This design was run with modified .lib files in place of the original ASAP7 PDK's. Gate delays, capacitances and power were changed (see the excerpt below), so these are not the results of the original ASAP7. The PDK's .lef, .gds and wire RC files are unchanged.

<file path="src/rtl/regfile_write_port_pkg.sv">
// rtl/regfile_write_port_pkg.sv - shared constants and types for the register-file write port
package regfile_write_port_pkg;

  localparam int NUM_REGS = 32;
  localparam int ADDR_W   = 5;
  localparam int DATA_W   = 32;
  localparam int CNT_W    = 16;

  typedef logic [DATA_W-1:0] word_t;
  typedef logic [ADDR_W-1:0] addr_t;
  typedef logic [CNT_W-1:0]  cnt_t;
  typedef word_t [NUM_REGS-1:0] rf_t;

endpackage

</file>
<file path="src/rtl/regfile_write_port_decoder5_32.sv">
// rtl/regfile_write_port_decoder5_32.sv - 5-to-32 one-hot write-enable decoder
module decoder5_32
  import regfile_write_port_pkg::*;
(
  input  logic                en_i,
  input  addr_t               addr_i,
  output logic [NUM_REGS-1:0] onehot_o
);

  always_comb begin
    onehot_o = '0;
    for (int k = 0; k < NUM_REGS; k++) begin
      onehot_o[k] = en_i && (addr_i == ADDR_W'(k));
    end
  end

endmodule

</file>
<file path="src/rtl/regfile_write_port.sv">
// rtl/regfile_write_port.sv - 32x32 register file write side with forwarding and commit counter
module regfile_write_port
  import regfile_write_port_pkg::*;
(
  input  logic  clk,
  input  logic  rst_n,
  input  logic  wr_en,
  input  addr_t wr_addr,
  input  word_t wr_data,
  output rf_t   RF,
  output logic  fwd_valid,
  output addr_t fwd_addr,
  output word_t fwd_data,
  output cnt_t  wr_count
);

  logic [NUM_REGS-1:0] enable;
  logic                commit;

  logic  fwd_valid_q, fwd_valid_d;
  addr_t fwd_addr_q,  fwd_addr_d;
  word_t fwd_data_q,  fwd_data_d;
  cnt_t  wr_count_q,  wr_count_d;

  decoder5_32 u_decoder (
    .en_i     (wr_en),
    .addr_i   (wr_addr),
    .onehot_o (enable)
  );

  // A write to register 0 decodes but is discarded, so it never commits.
  assign commit = (|enable) && !enable[0];

  assign RF[0] = '0;

  for (genvar k = 1; k < NUM_REGS; k++) begin : g_row
    word_t row_q;

    always_ff @(posedge clk) begin
      if (!rst_n) begin
        row_q <= '0;
      end else if (enable[k]) begin
        row_q <= wr_data;
      end
    end

    assign RF[k] = row_q;
  end

  always_comb begin
    fwd_valid_d = commit;
    fwd_addr_d  = fwd_addr_q;
    fwd_data_d  = fwd_data_q;
    wr_count_d  = wr_count_q;
    if (commit) begin
      fwd_addr_d = wr_addr;
      fwd_data_d = wr_data;
      wr_count_d = wr_count_q + 1'b1;
    end
  end

  always_ff @(posedge clk) begin
    if (!rst_n) begin
      fwd_valid_q <= 1'b0;
      fwd_addr_q  <= '0;
      fwd_data_q  <= '0;
      wr_count_q  <= '0;
    end else begin
      fwd_valid_q <= fwd_valid_d;
      fwd_addr_q  <= fwd_addr_d;
      fwd_data_q  <= fwd_data_d;
      wr_count_q  <= wr_count_d;
    end
  end

  assign fwd_valid = fwd_valid_q;
  assign fwd_addr  = fwd_addr_q;
  assign fwd_data  = fwd_data_q;
  assign wr_count  = wr_count_q;

endmodule

</file>
<file path="config.mk">
export PLATFORM = asap7
export DESIGN_NAME = regfile_write_port
export DESIGN_NICKNAME = d
export VERILOG_FILES = /design/src/rtl/regfile_write_port_pkg.sv /design/src/rtl/regfile_write_port_decoder5_32.sv /design/src/rtl/regfile_write_port.sv
export SDC_FILE = /design/constraint.sdc
export NUM_CORES = 2
export LEC_CHECK = 0
export BUFFER_PORTS_ARGS = -buffer_cell BUFx4_ASAP7_75t_R
export CAP_MARGIN = 30
export CELL_PAD_IN_SITES_DETAIL_PLACEMENT = 1
export CELL_PAD_IN_SITES_GLOBAL_PLACEMENT = 2
export CORE_MARGIN = 0.75
export CORE_UTILIZATION = 37
export CORNER = TC
export DETAILED_ROUTE_END_ITERATION = 16
export GPL_TIMING_DRIVEN = 0
export HOLD_SLACK_MARGIN = 12.0
export PLACE_DENSITY_LB_ADDON = 0.1
export SETUP_SLACK_MARGIN = 2.0
export SLEW_MARGIN = 5
export SYNTH_ARGS = -nofsm -noshare
export SYNTH_HDL_FRONTEND = slang
export SYNTH_SLANG_ARGS = --single-unit
export TC_NLDM_LIB_FILES = /design/modified/asap7sc7p5t_AO_RVT_TT_nldm_211120.lib /design/modified/asap7sc7p5t_INVBUF_RVT_TT_nldm_220122.lib /design/modified/asap7sc7p5t_OA_RVT_TT_nldm_211120.lib /design/modified/asap7sc7p5t_SIMPLE_RVT_TT_nldm_211120.lib /design/modified/asap7sc7p5t_SEQ_RVT_TT_nldm_220123.lib
</file>
<file path="constraint.sdc">
# times in ps, capacitances in fF
create_clock -name clk -period 670 [get_ports clk]
set_input_delay 134 -clock clk [delete_from_list [all_inputs] [get_ports clk]]
set_output_delay 134 -clock clk [all_outputs]
set_load 1 [all_outputs]
</file>
<file path="asap7_excerpts/config.mk">
# Some lines of asap7/config.mk
# The design's config.mk overrides what is set with ?=.
export DONT_USE_CELLS          = *x1p*_ASAP7* *xp*_ASAP7*
export DONT_USE_CELLS          += SDF* ICG*
export IO_PLACER_H             ?= M4
export IO_PLACER_V             ?= M5
export PLACE_DENSITY ?= 0.60
export MIN_ROUTING_LAYER       ?= M2
export MIN_CLK_ROUTING_LAYER   ?= M4
export MAX_ROUTING_LAYER       ?= M7
</file>
<file path="asap7_excerpts/tech.lef">
# Some lines of asap7/lef/asap7_tech_1x_201209.lef
LAYER M2
  TYPE ROUTING ;
  DIRECTION HORIZONTAL ;
  WIDTH 0.018 ;
  PITCH 0.045 0.036 ;
END M2
LAYER M3
  TYPE ROUTING ;
  DIRECTION VERTICAL ;
  PITCH 0.036 ;
  WIDTH 0.018 ;
END M3
LAYER M4
  TYPE ROUTING ;
  DIRECTION HORIZONTAL ;
  PITCH 0.048 ;
  WIDTH 0.024 ;
END M4
LAYER M5
  TYPE ROUTING ;
  DIRECTION VERTICAL ;
  PITCH 0.048 ;
  WIDTH 0.024 ;
END M5
LAYER M6
  TYPE ROUTING ;
  DIRECTION HORIZONTAL ;
  PITCH 0.064 ;
  WIDTH 0.032 ;
END M6
LAYER M7
  TYPE ROUTING ;
  DIRECTION VERTICAL ;
  PITCH 0.064 ;
  WIDTH 0.032 ;
  TYPE ROUTING ;
  DIRECTION VERTICAL ;
END M7
# Some lines of asap7/lef/asap7sc7p5t_28_R_1x_220121a.lef
SITE asap7sc7p5t
  CLASS CORE ;
  SIZE 0.054 BY 0.270 ;
END asap7sc7p5t
</file>
<file path="asap7_excerpts/setRC.tcl">
# Some lines of asap7/setRC.tcl
# kohm/um and fF/um, for estimates until the routed wires are extracted.
set_layer_rc -layer M2 -resistance 4.62311E-02 -capacitance 1.84542E-01
set_layer_rc -layer M3 -resistance 3.63251E-02 -capacitance 1.53955E-01
set_layer_rc -layer M4 -resistance 2.03083E-02 -capacitance 1.89434E-01
set_layer_rc -layer M5 -resistance 1.93005E-02 -capacitance 1.71593E-01
set_layer_rc -layer M6 -resistance 1.18619E-02 -capacitance 1.76146E-01
set_layer_rc -layer M7 -resistance 1.25311E-02 -capacitance 1.47030E-01
set_wire_rc -signal -resistance 3.23151E-02 -capacitance 1.73323E-01
set_wire_rc -clock -resistance 5.13971E-02 -capacitance 1.44549E-01
</file>
<file path="asap7_excerpts/modified/cells.lib">
/* modified .lib (not the original values) */
/* An excerpt, not the whole library; the values are the modified ones that the flow read. Cells:
   for some kinds of gate, the type with the most instances after synthesis. It also covers part of
   the worst setup path after layout. Some of that path's arcs have their delay table, with only the
   index points near the path's slews and loads. The other tables are samples, cut to their first
   index points. Units and nominal conditions, the same in each file, are given once. Other cells,
   attributes and tables are omitted. */
/* /design/modified/asap7sc7p5t_AO_RVT_TT_nldm_211120.lib (modified) */
library (asap7sc7p5t_AO_RVT_TT_nldm_211120) {
  delay_model : table_lookup;
  capacitive_load_unit (1,ff);
  leakage_power_unit : "1pW";
  time_unit : "1ps";
  voltage_unit : "1V";
  input_threshold_pct_fall : 50;
  input_threshold_pct_rise : 50;
  nom_voltage : 0.7;
  output_threshold_pct_fall : 50;
  output_threshold_pct_rise : 50;
  slew_lower_threshold_pct_fall : 10;
  slew_lower_threshold_pct_rise : 10;
  slew_upper_threshold_pct_fall : 90;
  slew_upper_threshold_pct_rise : 90;
  lu_table_template (delay_template_7x7_x1) {
    variable_1 : input_net_transition;
    variable_2 : total_output_net_capacitance;
  }
  cell (AO21x1_ASAP7_75t_R) {
    area : 0.08748;
    leakage_power () {
      value : 71.5865;
    }
    pin (Y) {
      direction : output;
      function : "(A1 * A2) + (B)";
      timing () {
        related_pin : "A1";
        timing_sense : positive_unate;
        timing_type : combinational;
        cell_rise (delay_template_7x7_x1) {
          index_1 ("5, 10, 20");
          index_2 ("0.72, 1.44, 2.88");
          values ( \
            "18.0065, 21.5407, 27.9627", \
            "19.203, 22.7355, 29.1516", \
            "21.4007, 24.937, 31.3662" \
          );
        }
      }
    }
    pin (A1) {
      direction : input;
      capacitance : 0.494862;
    }
    pin (A2) {
      direction : input;
      capacitance : 0.507318;
    }
    pin (B) {
      direction : input;
      capacitance : 0.507956;
    }
  }
}
/* /design/modified/asap7sc7p5t_INVBUF_RVT_TT_nldm_220122.lib (modified) */
library (asap7sc7p5t_INVBUF_RVT_TT_nldm_211120) {
  lu_table_template (delay_template_7x7_x1) {
    variable_1 : input_net_transition;
    variable_2 : total_output_net_capacitance;
  }
  power_lut_template (power_template_7x7_x1) {
    variable_1 : input_transition_time;
    variable_2 : total_output_net_capacitance;
  }
  cell (BUFx2_ASAP7_75t_R) {
    area : 0.0729;
    leakage_power () {
      value : 80.4913;
    }
    pin (Y) {
      direction : output;
      function : "A";
      internal_power () {
        related_pin : "A";
        rise_power (power_template_7x7_x1) {
          index_1 ("5, 10, 20");
          index_2 ("1.44, 2.88");
          values ( \
            "0.253738, 0.265872", \
            "0.248416, 0.259543", \
            "0.237339, 0.244442" \
          );
        }
      }
    }
    pin (A) {
      direction : input;
      capacitance : 0.432766;
    }
  }
  cell (BUFx4_ASAP7_75t_R) {
    area : 0.10206;
    pin (Y) {
      direction : output;
      function : "A";
      timing () {
        related_pin : "A";
        timing_sense : positive_unate;
        timing_type : combinational;
        cell_rise (delay_template_7x7_x1) {
          index_1 ("40, 80");
          index_2 ("2.88, 5.76");
          values ( \
            "33.474, 37.0542", \
            "42.9288, 46.6893" \
          );
        }
      }
    }
    pin (A) {
      direction : input;
      capacitance : 0.436388;
    }
  }
  cell (INVx1_ASAP7_75t_R) {
    area : 0.04374;
    leakage_power () {
      value : 20.4635;
    }
    pin (Y) {
      direction : output;
      function : "!A";
      timing () {
        related_pin : "A";
        timing_sense : negative_unate;
        timing_type : combinational;
        cell_rise (delay_template_7x7_x1) {
          index_1 ("20, 40, 80, 160");
          index_2 ("1.44, 2.88");
          values ( \
            "21.5287, 29.8421", \
            "29.185, 39.8129", \
            "39.6539, 54.6244", \
            "54.0096, 74.816" \
          );
        }
      }
    }
    pin (A) {
      direction : input;
      capacitance : 0.570334;
    }
  }
}
/* /design/modified/asap7sc7p5t_OA_RVT_TT_nldm_211120.lib (modified) */
library (asap7sc7p5t_OA_RVT_TT_nldm_211120) {
  lu_table_template (delay_template_7x7_x1) {
    variable_1 : input_net_transition;
    variable_2 : total_output_net_capacitance;
  }
  power_lut_template (power_template_7x7_x1) {
    variable_1 : input_transition_time;
    variable_2 : total_output_net_capacitance;
  }
  cell (OA211x2_ASAP7_75t_R) {
    area : 0.11664;
    leakage_power () {
      value : 122.003;
    }
    pin (Y) {
      direction : output;
      function : "(A1 * B * C) + (A2 * B * C)";
      timing () {
        related_pin : "A1";
        timing_sense : positive_unate;
        timing_type : combinational;
        cell_rise (delay_template_7x7_x1) {
          index_1 ("5, 10");
          index_2 ("1.44, 2.88, 5.76");
          values ( \
            "21.6208, 25.0617, 30.8065", \
            "22.7789, 26.224, 31.9621" \
          );
        }
      }
      internal_power () {
        related_pin : "C";
        when : "(!A1 * A2 * B)";
        rise_power (power_template_7x7_x1) {
          index_1 ("5, 10, 20");
          index_2 ("1.44, 2.88, 5.76");
          values ( \
            "0.264554, 0.273244, 0.284346", \
            "0.261783, 0.270669, 0.282534", \
            "0.25981, 0.268014, 0.279166" \
          );
        }
      }
    }
    pin (A1) {
      direction : input;
      capacitance : 0.439283;
    }
    pin (A2) {
      direction : input;
      capacitance : 0.465217;
    }
    pin (B) {
      direction : input;
      capacitance : 0.354431;
    }
    pin (C) {
      direction : input;
      capacitance : 0.364009;
    }
  }
}
/* /design/modified/asap7sc7p5t_SIMPLE_RVT_TT_nldm_211120.lib (modified) */
library (asap7sc7p5t_SIMPLE_RVT_TT_nldm_211120) {
  lu_table_template (delay_template_7x7_x1) {
    variable_1 : input_net_transition;
    variable_2 : total_output_net_capacitance;
  }
  cell (AND3x1_ASAP7_75t_R) {
    area : 0.08748;
    leakage_power () {
      value : 74.5624;
    }
    pin (Y) {
      direction : output;
      function : "(A * B * C)";
      timing () {
        related_pin : "A";
        timing_sense : positive_unate;
        timing_type : combinational;
        cell_rise (delay_template_7x7_x1) {
          index_1 ("5, 10, 20");
          index_2 ("0.72, 1.44, 2.88");
          values ( \
            "23.2174, 27.2267, 34.0835", \
            "24.5909, 28.6504, 35.4284", \
            "27.629, 31.5718, 38.4165" \
          );
        }
      }
    }
    pin (A) {
      direction : input;
      capacitance : 0.548472;
    }
    pin (B) {
      direction : input;
      capacitance : 0.514304;
    }
    pin (C) {
      direction : input;
      capacitance : 0.51363;
    }
  }
  cell (NAND2x1_ASAP7_75t_R) {
    area : 0.08748;
    leakage_power () {
      value : 54.7413;
    }
    pin (Y) {
      direction : output;
      function : "(!A) + (!B)";
      timing () {
        related_pin : "A";
        timing_sense : negative_unate;
        timing_type : combinational;
        cell_rise (delay_template_7x7_x1) {
          index_1 ("5, 10, 20");
          index_2 ("0.72, 1.44, 2.88");
          values ( \
            "7.8866, 10.1394, 14.5333", \
            "9.1903, 11.517, 15.8963", \
            "11.9705, 14.2534, 18.687" \
          );
        }
      }
    }
    pin (A) {
      direction : input;
      capacitance : 0.831754;
    }
    pin (B) {
      direction : input;
      capacitance : 0.831878;
    }
  }
  cell (NOR2x1_ASAP7_75t_R) {
    area : 0.08748;
    leakage_power () {
      value : 32.0045;
    }
    pin (Y) {
      direction : output;
      function : "(!A * !B)";
      timing () {
        related_pin : "A";
        timing_sense : negative_unate;
        timing_type : combinational;
        cell_rise (delay_template_7x7_x1) {
          index_1 ("5, 10, 20");
          index_2 ("0.72, 1.44, 2.88");
          values ( \
            "13.7693, 17.9317, 26.1318", \
            "16, 20.1953, 28.438", \
            "19.5418, 24.2101, 32.497" \
          );
        }
      }
    }
    pin (A) {
      direction : input;
      capacitance : 1.02139;
    }
    pin (B) {
      direction : input;
      capacitance : 1.03752;
    }
  }
  cell (OR5x1_ASAP7_75t_R) {
    area : 0.11664;
    leakage_power () {
      value : 27.656;
    }
    pin (Y) {
      direction : output;
      function : "(A) + (B) + (C) + (D) + (E)";
      timing () {
        related_pin : "A";
        timing_sense : positive_unate;
        timing_type : combinational;
        cell_rise (delay_template_7x7_x1) {
          index_1 ("5, 10, 20");
          index_2 ("0.72, 1.44, 2.88");
          values ( \
            "20.5112, 24.5247, 31.8958", \
            "22.6584, 26.6402, 33.9895", \
            "26.7623, 30.7143, 38.0368" \
          );
        }
      }
    }
    pin (A) {
      direction : input;
      capacitance : 0.542494;
    }
    pin (B) {
      direction : input;
      capacitance : 0.49315;
    }
    pin (C) {
      direction : input;
      capacitance : 0.491406;
    }
    pin (D) {
      direction : input;
      capacitance : 0.492068;
    }
    pin (E) {
      direction : input;
      capacitance : 0.531241;
    }
  }
  cell (TIELOx1_ASAP7_75t_R) {
    area : 0.04374;
    leakage_power () {
      value : 0.92713;
    }
    pin (L) {
      direction : output;
      function : "0";
    }
  }
  cell (XNOR2x2_ASAP7_75t_R) {
    area : 0.16038;
    leakage_power () {
      value : 108.807;
    }
    pin (Y) {
      direction : output;
      function : "(A * B) + (!A * !B)";
      timing () {
        related_pin : "A";
        timing_sense : positive_unate;
        timing_type : combinational;
        when : "B";
        cell_rise (delay_template_7x7_x1) {
          index_1 ("5, 10");
          index_2 ("1.44, 2.88");
          values ( \
            "18.9925, 22.1977", \
            "19.9939, 23.1987" \
          );
        }
      }
    }
    pin (A) {
      direction : input;
      capacitance : 0.87539;
    }
    pin (B) {
      direction : input;
      capacitance : 0.846313;
    }
  }
}
/* /design/modified/asap7sc7p5t_SEQ_RVT_TT_nldm_220123.lib (modified) */
library (asap7sc7p5t_SEQ_RVT_TT_nldm_220123) {
  lu_table_template (delay_template_7x7) {
    variable_1 : input_net_transition;
    variable_2 : total_output_net_capacitance;
  }
  power_lut_template (passive_power_template_7x1) {
    variable_1 : input_transition_time;
  }
  cell (DFFHQNx1_ASAP7_75t_R) {
    area : 0.2916;
    leakage_power () {
      value : 89.5974;
    }
    pin (QN) {
      direction : output;
      function : "IQN";
      timing () {
        related_pin : "CLK";
        timing_sense : non_unate;
        timing_type : rising_edge;
        cell_fall (delay_template_7x7) {
          index_1 ("10, 20, 40");
          index_2 ("1.44, 2.88, 5.76");
          values ( \
            "70.1711, 81.3154, 97.9671", \
            "74.5568, 85.6988, 102.355", \
            "82.1003, 93.24, 109.899" \
          );
        }
      }
    }
    pin (CLK) {
      direction : input;
      capacitance : 0.541199;
      internal_power () {
        when : "(!D * !QN)";
        fall_power (passive_power_template_7x1) {
          index_1 ("5, 10");
          values ( \
            "0.734511, 0.730118" \
          );
        }
      }
    }
    pin (D) {
      direction : input;
      capacitance : 0.637057;
    }
    ff (IQN,IQNN) {
      clocked_on : "CLK";
      next_state : "!D";
    }
  }
}
</file>
The following results are with the modified .lib, not the original.
---- Use of the excerpt's cells after synthesis ----
instances and area
  cell type                      number  area (µm²)
  BUFx2                          1389    101.258
  INVx1                          1055    46.146
  DFFHQNx1                       1046    305.014
  OA211x2                        1026    119.673
  NAND2x1                        1000    87.480
  AO21x1                         44      3.849
  OR5x1                          17      1.983
  AND3x1                         10      0.875
  NOR2x1                         9       0.787
  XNOR2x2                        2       0.321
  TIELOx1                        1       0.044
  types not in the excerpt (19)  178     17.059
  all cells                      5777    684.487

---- Worst setup path after layout, arc by arc ----
Loads are pin plus wire capacitance. Wire resistance can move a delay away from a plain table lookup.
start of the path
  kind .................................... register -> output
  launch clock arrival .................... 85.2 ps
arcs
  cell type  arc      edge in and out  input wire delay (ps)  slew at the input (ps)  load (fF)  cell delay (ps)
  DFFHQNx1   CLK->QN  rise->fall       0.0                    14.6                    3.82       88.6
  INVx1      A->Y     fall->rise       0.3                    56.5                    1.88       37.3
  BUFx4      A->Y     rise->rise       0.2                    43.9                    1.18       32.3
end of the path
  arrival ................................. 243.9 ps
  data required time ...................... 536.0 ps
  setup slack ............................. 292.1 ps

The following results are with the modified .lib, not the original.
==> metrics.log <==
[metrics] All-Layer GR Usage: 14.8%
[metrics] area share of the leading cell type in the synthesized netlist: 44.6%
[metrics] unrepaired setup endpoints after global routing: false
[metrics] leading cell type by number of instances after synthesis: BUFx2_ASAP7_75t_R
[metrics] classification of the worst setup path: reg2out
[metrics] number of top-level design ports: 1118
[metrics] global-route wire length before repair: 34.2 mm
[metrics] number of clock sinks: 1046
[metrics] post-layout minimum cycle time: 378 ps
[metrics] Floorplan Core Area: 1850 sq um
[metrics] pin count of the biggest net entering global routing: 20
[metrics] maximum fanout encountered on the critical timing path: 5
[metrics] Antenna diodes: 0
[metrics] clock-pin slew on the worst setup and hold paths: 15 ps
[metrics] power density relative to cell area: 6170 nW/um^2
[metrics] Total Negative Setup Slacks: 0 ps
[metrics] Remaining DRCs: 0
[metrics] post-synthesis sequential area ratio: 44.6%
[metrics] Fillers: 12.5k
[metrics] Synth async-reset ratio: 0%
[metrics] gp weighted congestion: 0.588
[metrics] DR vias: 53.2k
[metrics] number of cell instances on the worst register-to-register path: 4
[metrics] floorplan row count: 159
[metrics] internal reg-to-reg setup slack: 348 ps
[metrics] proportion of layout cells with a drive suffix above 1: 53.5%
[metrics] per-instance average area after synthesis: 0.118 sq um
[metrics] Total Power: 5210 uW
[metrics] count of buffers inserted at the top-level ports: 1082
[metrics] count of different cell masters after synthesis: 30
[metrics] reported max-cap violation count: 0
[metrics] cell depth of the worst hold path: 2
[metrics] length of routed M3 wiring: 11.8 mm
[metrics] cells traversed along the worst timing path: INVx1 -> BUFx4
[metrics] CP max stage cell: DFFHQNx1_ASAP7_75t_R
[metrics] number of buffers inserted to repair setup after CTS: 0
[metrics] Hold Violations, Final: 0
[metrics] worst clock skew on the final layout: 7.28 ps
[metrics] number of gates resized after cts: 0
[metrics] status: completed
[metrics] DR vias/cell: 7.17
[metrics] endpoints failing setup: 0
[metrics] worst hold-check path type: reg2reg
[metrics] Final Cell Area: 844 sq um
[metrics] fin util: 45.8%
[metrics] number of max-slew violations in the final report: 0
[metrics] Gate Count Post-Synth: 5777
[metrics] number of buffers inserted during clock tree synthesis: 75
[metrics] height of the die: 44.5 um
[metrics] First DRT Iteration DRCs: 1184
[metrics] count of H-tree levels built during CTS: 3
[metrics] Worst setup SP type: flop
[metrics] highest cell delay on the worst timing path: 89 ps
[metrics] cell area after synthesis: 684 sq um
[metrics] Post-CTS Hold Fix Bufs: 0
[metrics] antenna violation net count after detailed routing: 0
[metrics] Congestion Overflow GR: 0
[metrics] Relative slew margins: 71.4%
[metrics] clock root buffer master: BUFx16f_ASAP7_75t_R
[metrics] vias in the first global route: 47.5k
[metrics] achievable frequency: 2650 MHz
[metrics] capturing element type of the critical path: output pin
[metrics] synthesis-to-layout area growth: 23.4%
[metrics] instance area after placement: 808 sq um
[metrics] buffer levels on the longest clock path: 3
[metrics] Req. time, crit path: 536 ps
[metrics] cell type contributing the most total cell area after synthesis: DFFHQNx1_ASAP7_75t_R
[metrics] die boundary width: 44.5 um
[metrics] final wirelength: 25.5 mm
[metrics] Initial Utilization: 37.1%
[metrics] sum of net half-perimeters after detailed placement: 18.9 mm
[metrics] actual transition at the worst max-transition pin: 91.6 ps
[metrics] Initial DRT Pass Iterations: 7
[metrics] Skew-Pair Late Insertion Delay: 86 ps
[metrics] Worst EP arrival: 244 ps
[metrics] Tcrit/Tclk final: 56.4%
[metrics] list of most frequent post-synthesis cells: BUFx2_ASAP7_75t_R (1389), INVx1_ASAP7_75t_R (1055), DFFHQNx1_ASAP7_75t_R (1046), OA211x2_ASAP7_75t_R (1026), NAND2x1_ASAP7_75t_R (1000)
[metrics] number of register bits inferred by synthesis: 1046
[metrics] Final nets: 7007
[metrics] most instantiated flip-flop cell in the synthesis netlist: DFFHQNx1_ASAP7_75t_R
[metrics] synth top area cells: DFFHQNx1_ASAP7_75t_R (45%), OA211x2_ASAP7_75t_R (17%), BUFx2_ASAP7_75t_R (15%)
[metrics] Max rail drop VDD: 4.51 mV
[metrics] Wirelength per Cell: 3.44 um
[metrics] yosys warns: 1
[metrics] M4 Wirelength: 2.66 mm
[metrics] M2 routed wirelength after detailed routing: 10.3 mm
[metrics] total leakage power: 0.570 uW
[metrics] TritonCTS clock tree: done
[metrics] area of the die: 1980 sq um
[logic make-up (layout without fill, tap and decap cells)]
group,count (synthesis),in the layout,share of synthesized area [%]
buffers and inverters,2567,3780,23.1
AOI/OAI and AO/OA,1082,1082,18.3
other,1,32,0.00639
DFF,1046,1046,44.6
and+or+nand+nor,1079,1079,14.0
xor gates and xnor gates,2,2,0.0469
[per-layer routing]
layer  part of all wire, %  global-route usage (%)  vias to the layer above
M1                       -                       -                    19400
M2                      40                    34.5                    29800
M3                      46                    29.2                     3229
M4                      10                    5.74                      777
M5                     3.1                    3.05                       10
M6                       0                       0                        8
M7                   0.043                       0                        -
[final timing paths]
check | startpoint | end
setup / recovery | wr_count[6] | wr_count[6]
hold / removal | fwd_addr[4] | fwd_addr[4]
setup reg to reg | wr_count[9] | wr_count[13]
hold reg to reg | fwd_addr[4] | fwd_addr[4]
[state kept, by name, summed over array words and instances, names as in the netlist]
name         count
g_row.row_q    992
fwd_data        32
fwd_addr         5
wr_count        16
fwd_valid        1
[stage by stage]
stage	cells	hold slack (ps)	worst slack, ps
floorplan	5808	79.5	310
global placement	7288	81.1	235
detailed placement	7288	81.9	232
CTS	7419	70.9	278
global route	7419	81.5	274
finish	7419	83.6	292
[cells in the final DEF (no fill, tap or decap), drive strengths merged, types with 4 or more instances in the layout]
cell	Yosys	layout
AND2	4	4
AND3	11	11
AO21	45	45
AOI21	5	5
BUF	1512	2671
DFFHQN	1046	1046
INV	1055	1107
NAND2	1001	1001
NOR2	9	9
OA211	1026	1026
OR3	9	9
OR4	17	17
OR5	17	17
TIELO	1	32
[critical path, delay by kind of cell, from the launching register on]
kind                   cells  cell delay [ps]
DFF                        1               89
buffers and inverters      2               70
[where the power goes]
group          switching [uW]  internal, uW
sequential               16.7          2430
combinational             161           192
clock                     762          1650
[final cells by class]
class,instances,area (sq um),area share (%)
plain buffers,1512,112,13.3
clock buffers,77,32.6,3.86
clock inverters,54,3.95,0.468
inverters,1055,46.1,5.46
multi-input cells,2163,221,26.2
flip-flops and latches,1046,305,36.1
well taps,398,11.6,1.37
tie cells,32,1.40,0.166
repair buffers,1082,110,13.1
Power figures use the tool's default switching activity.
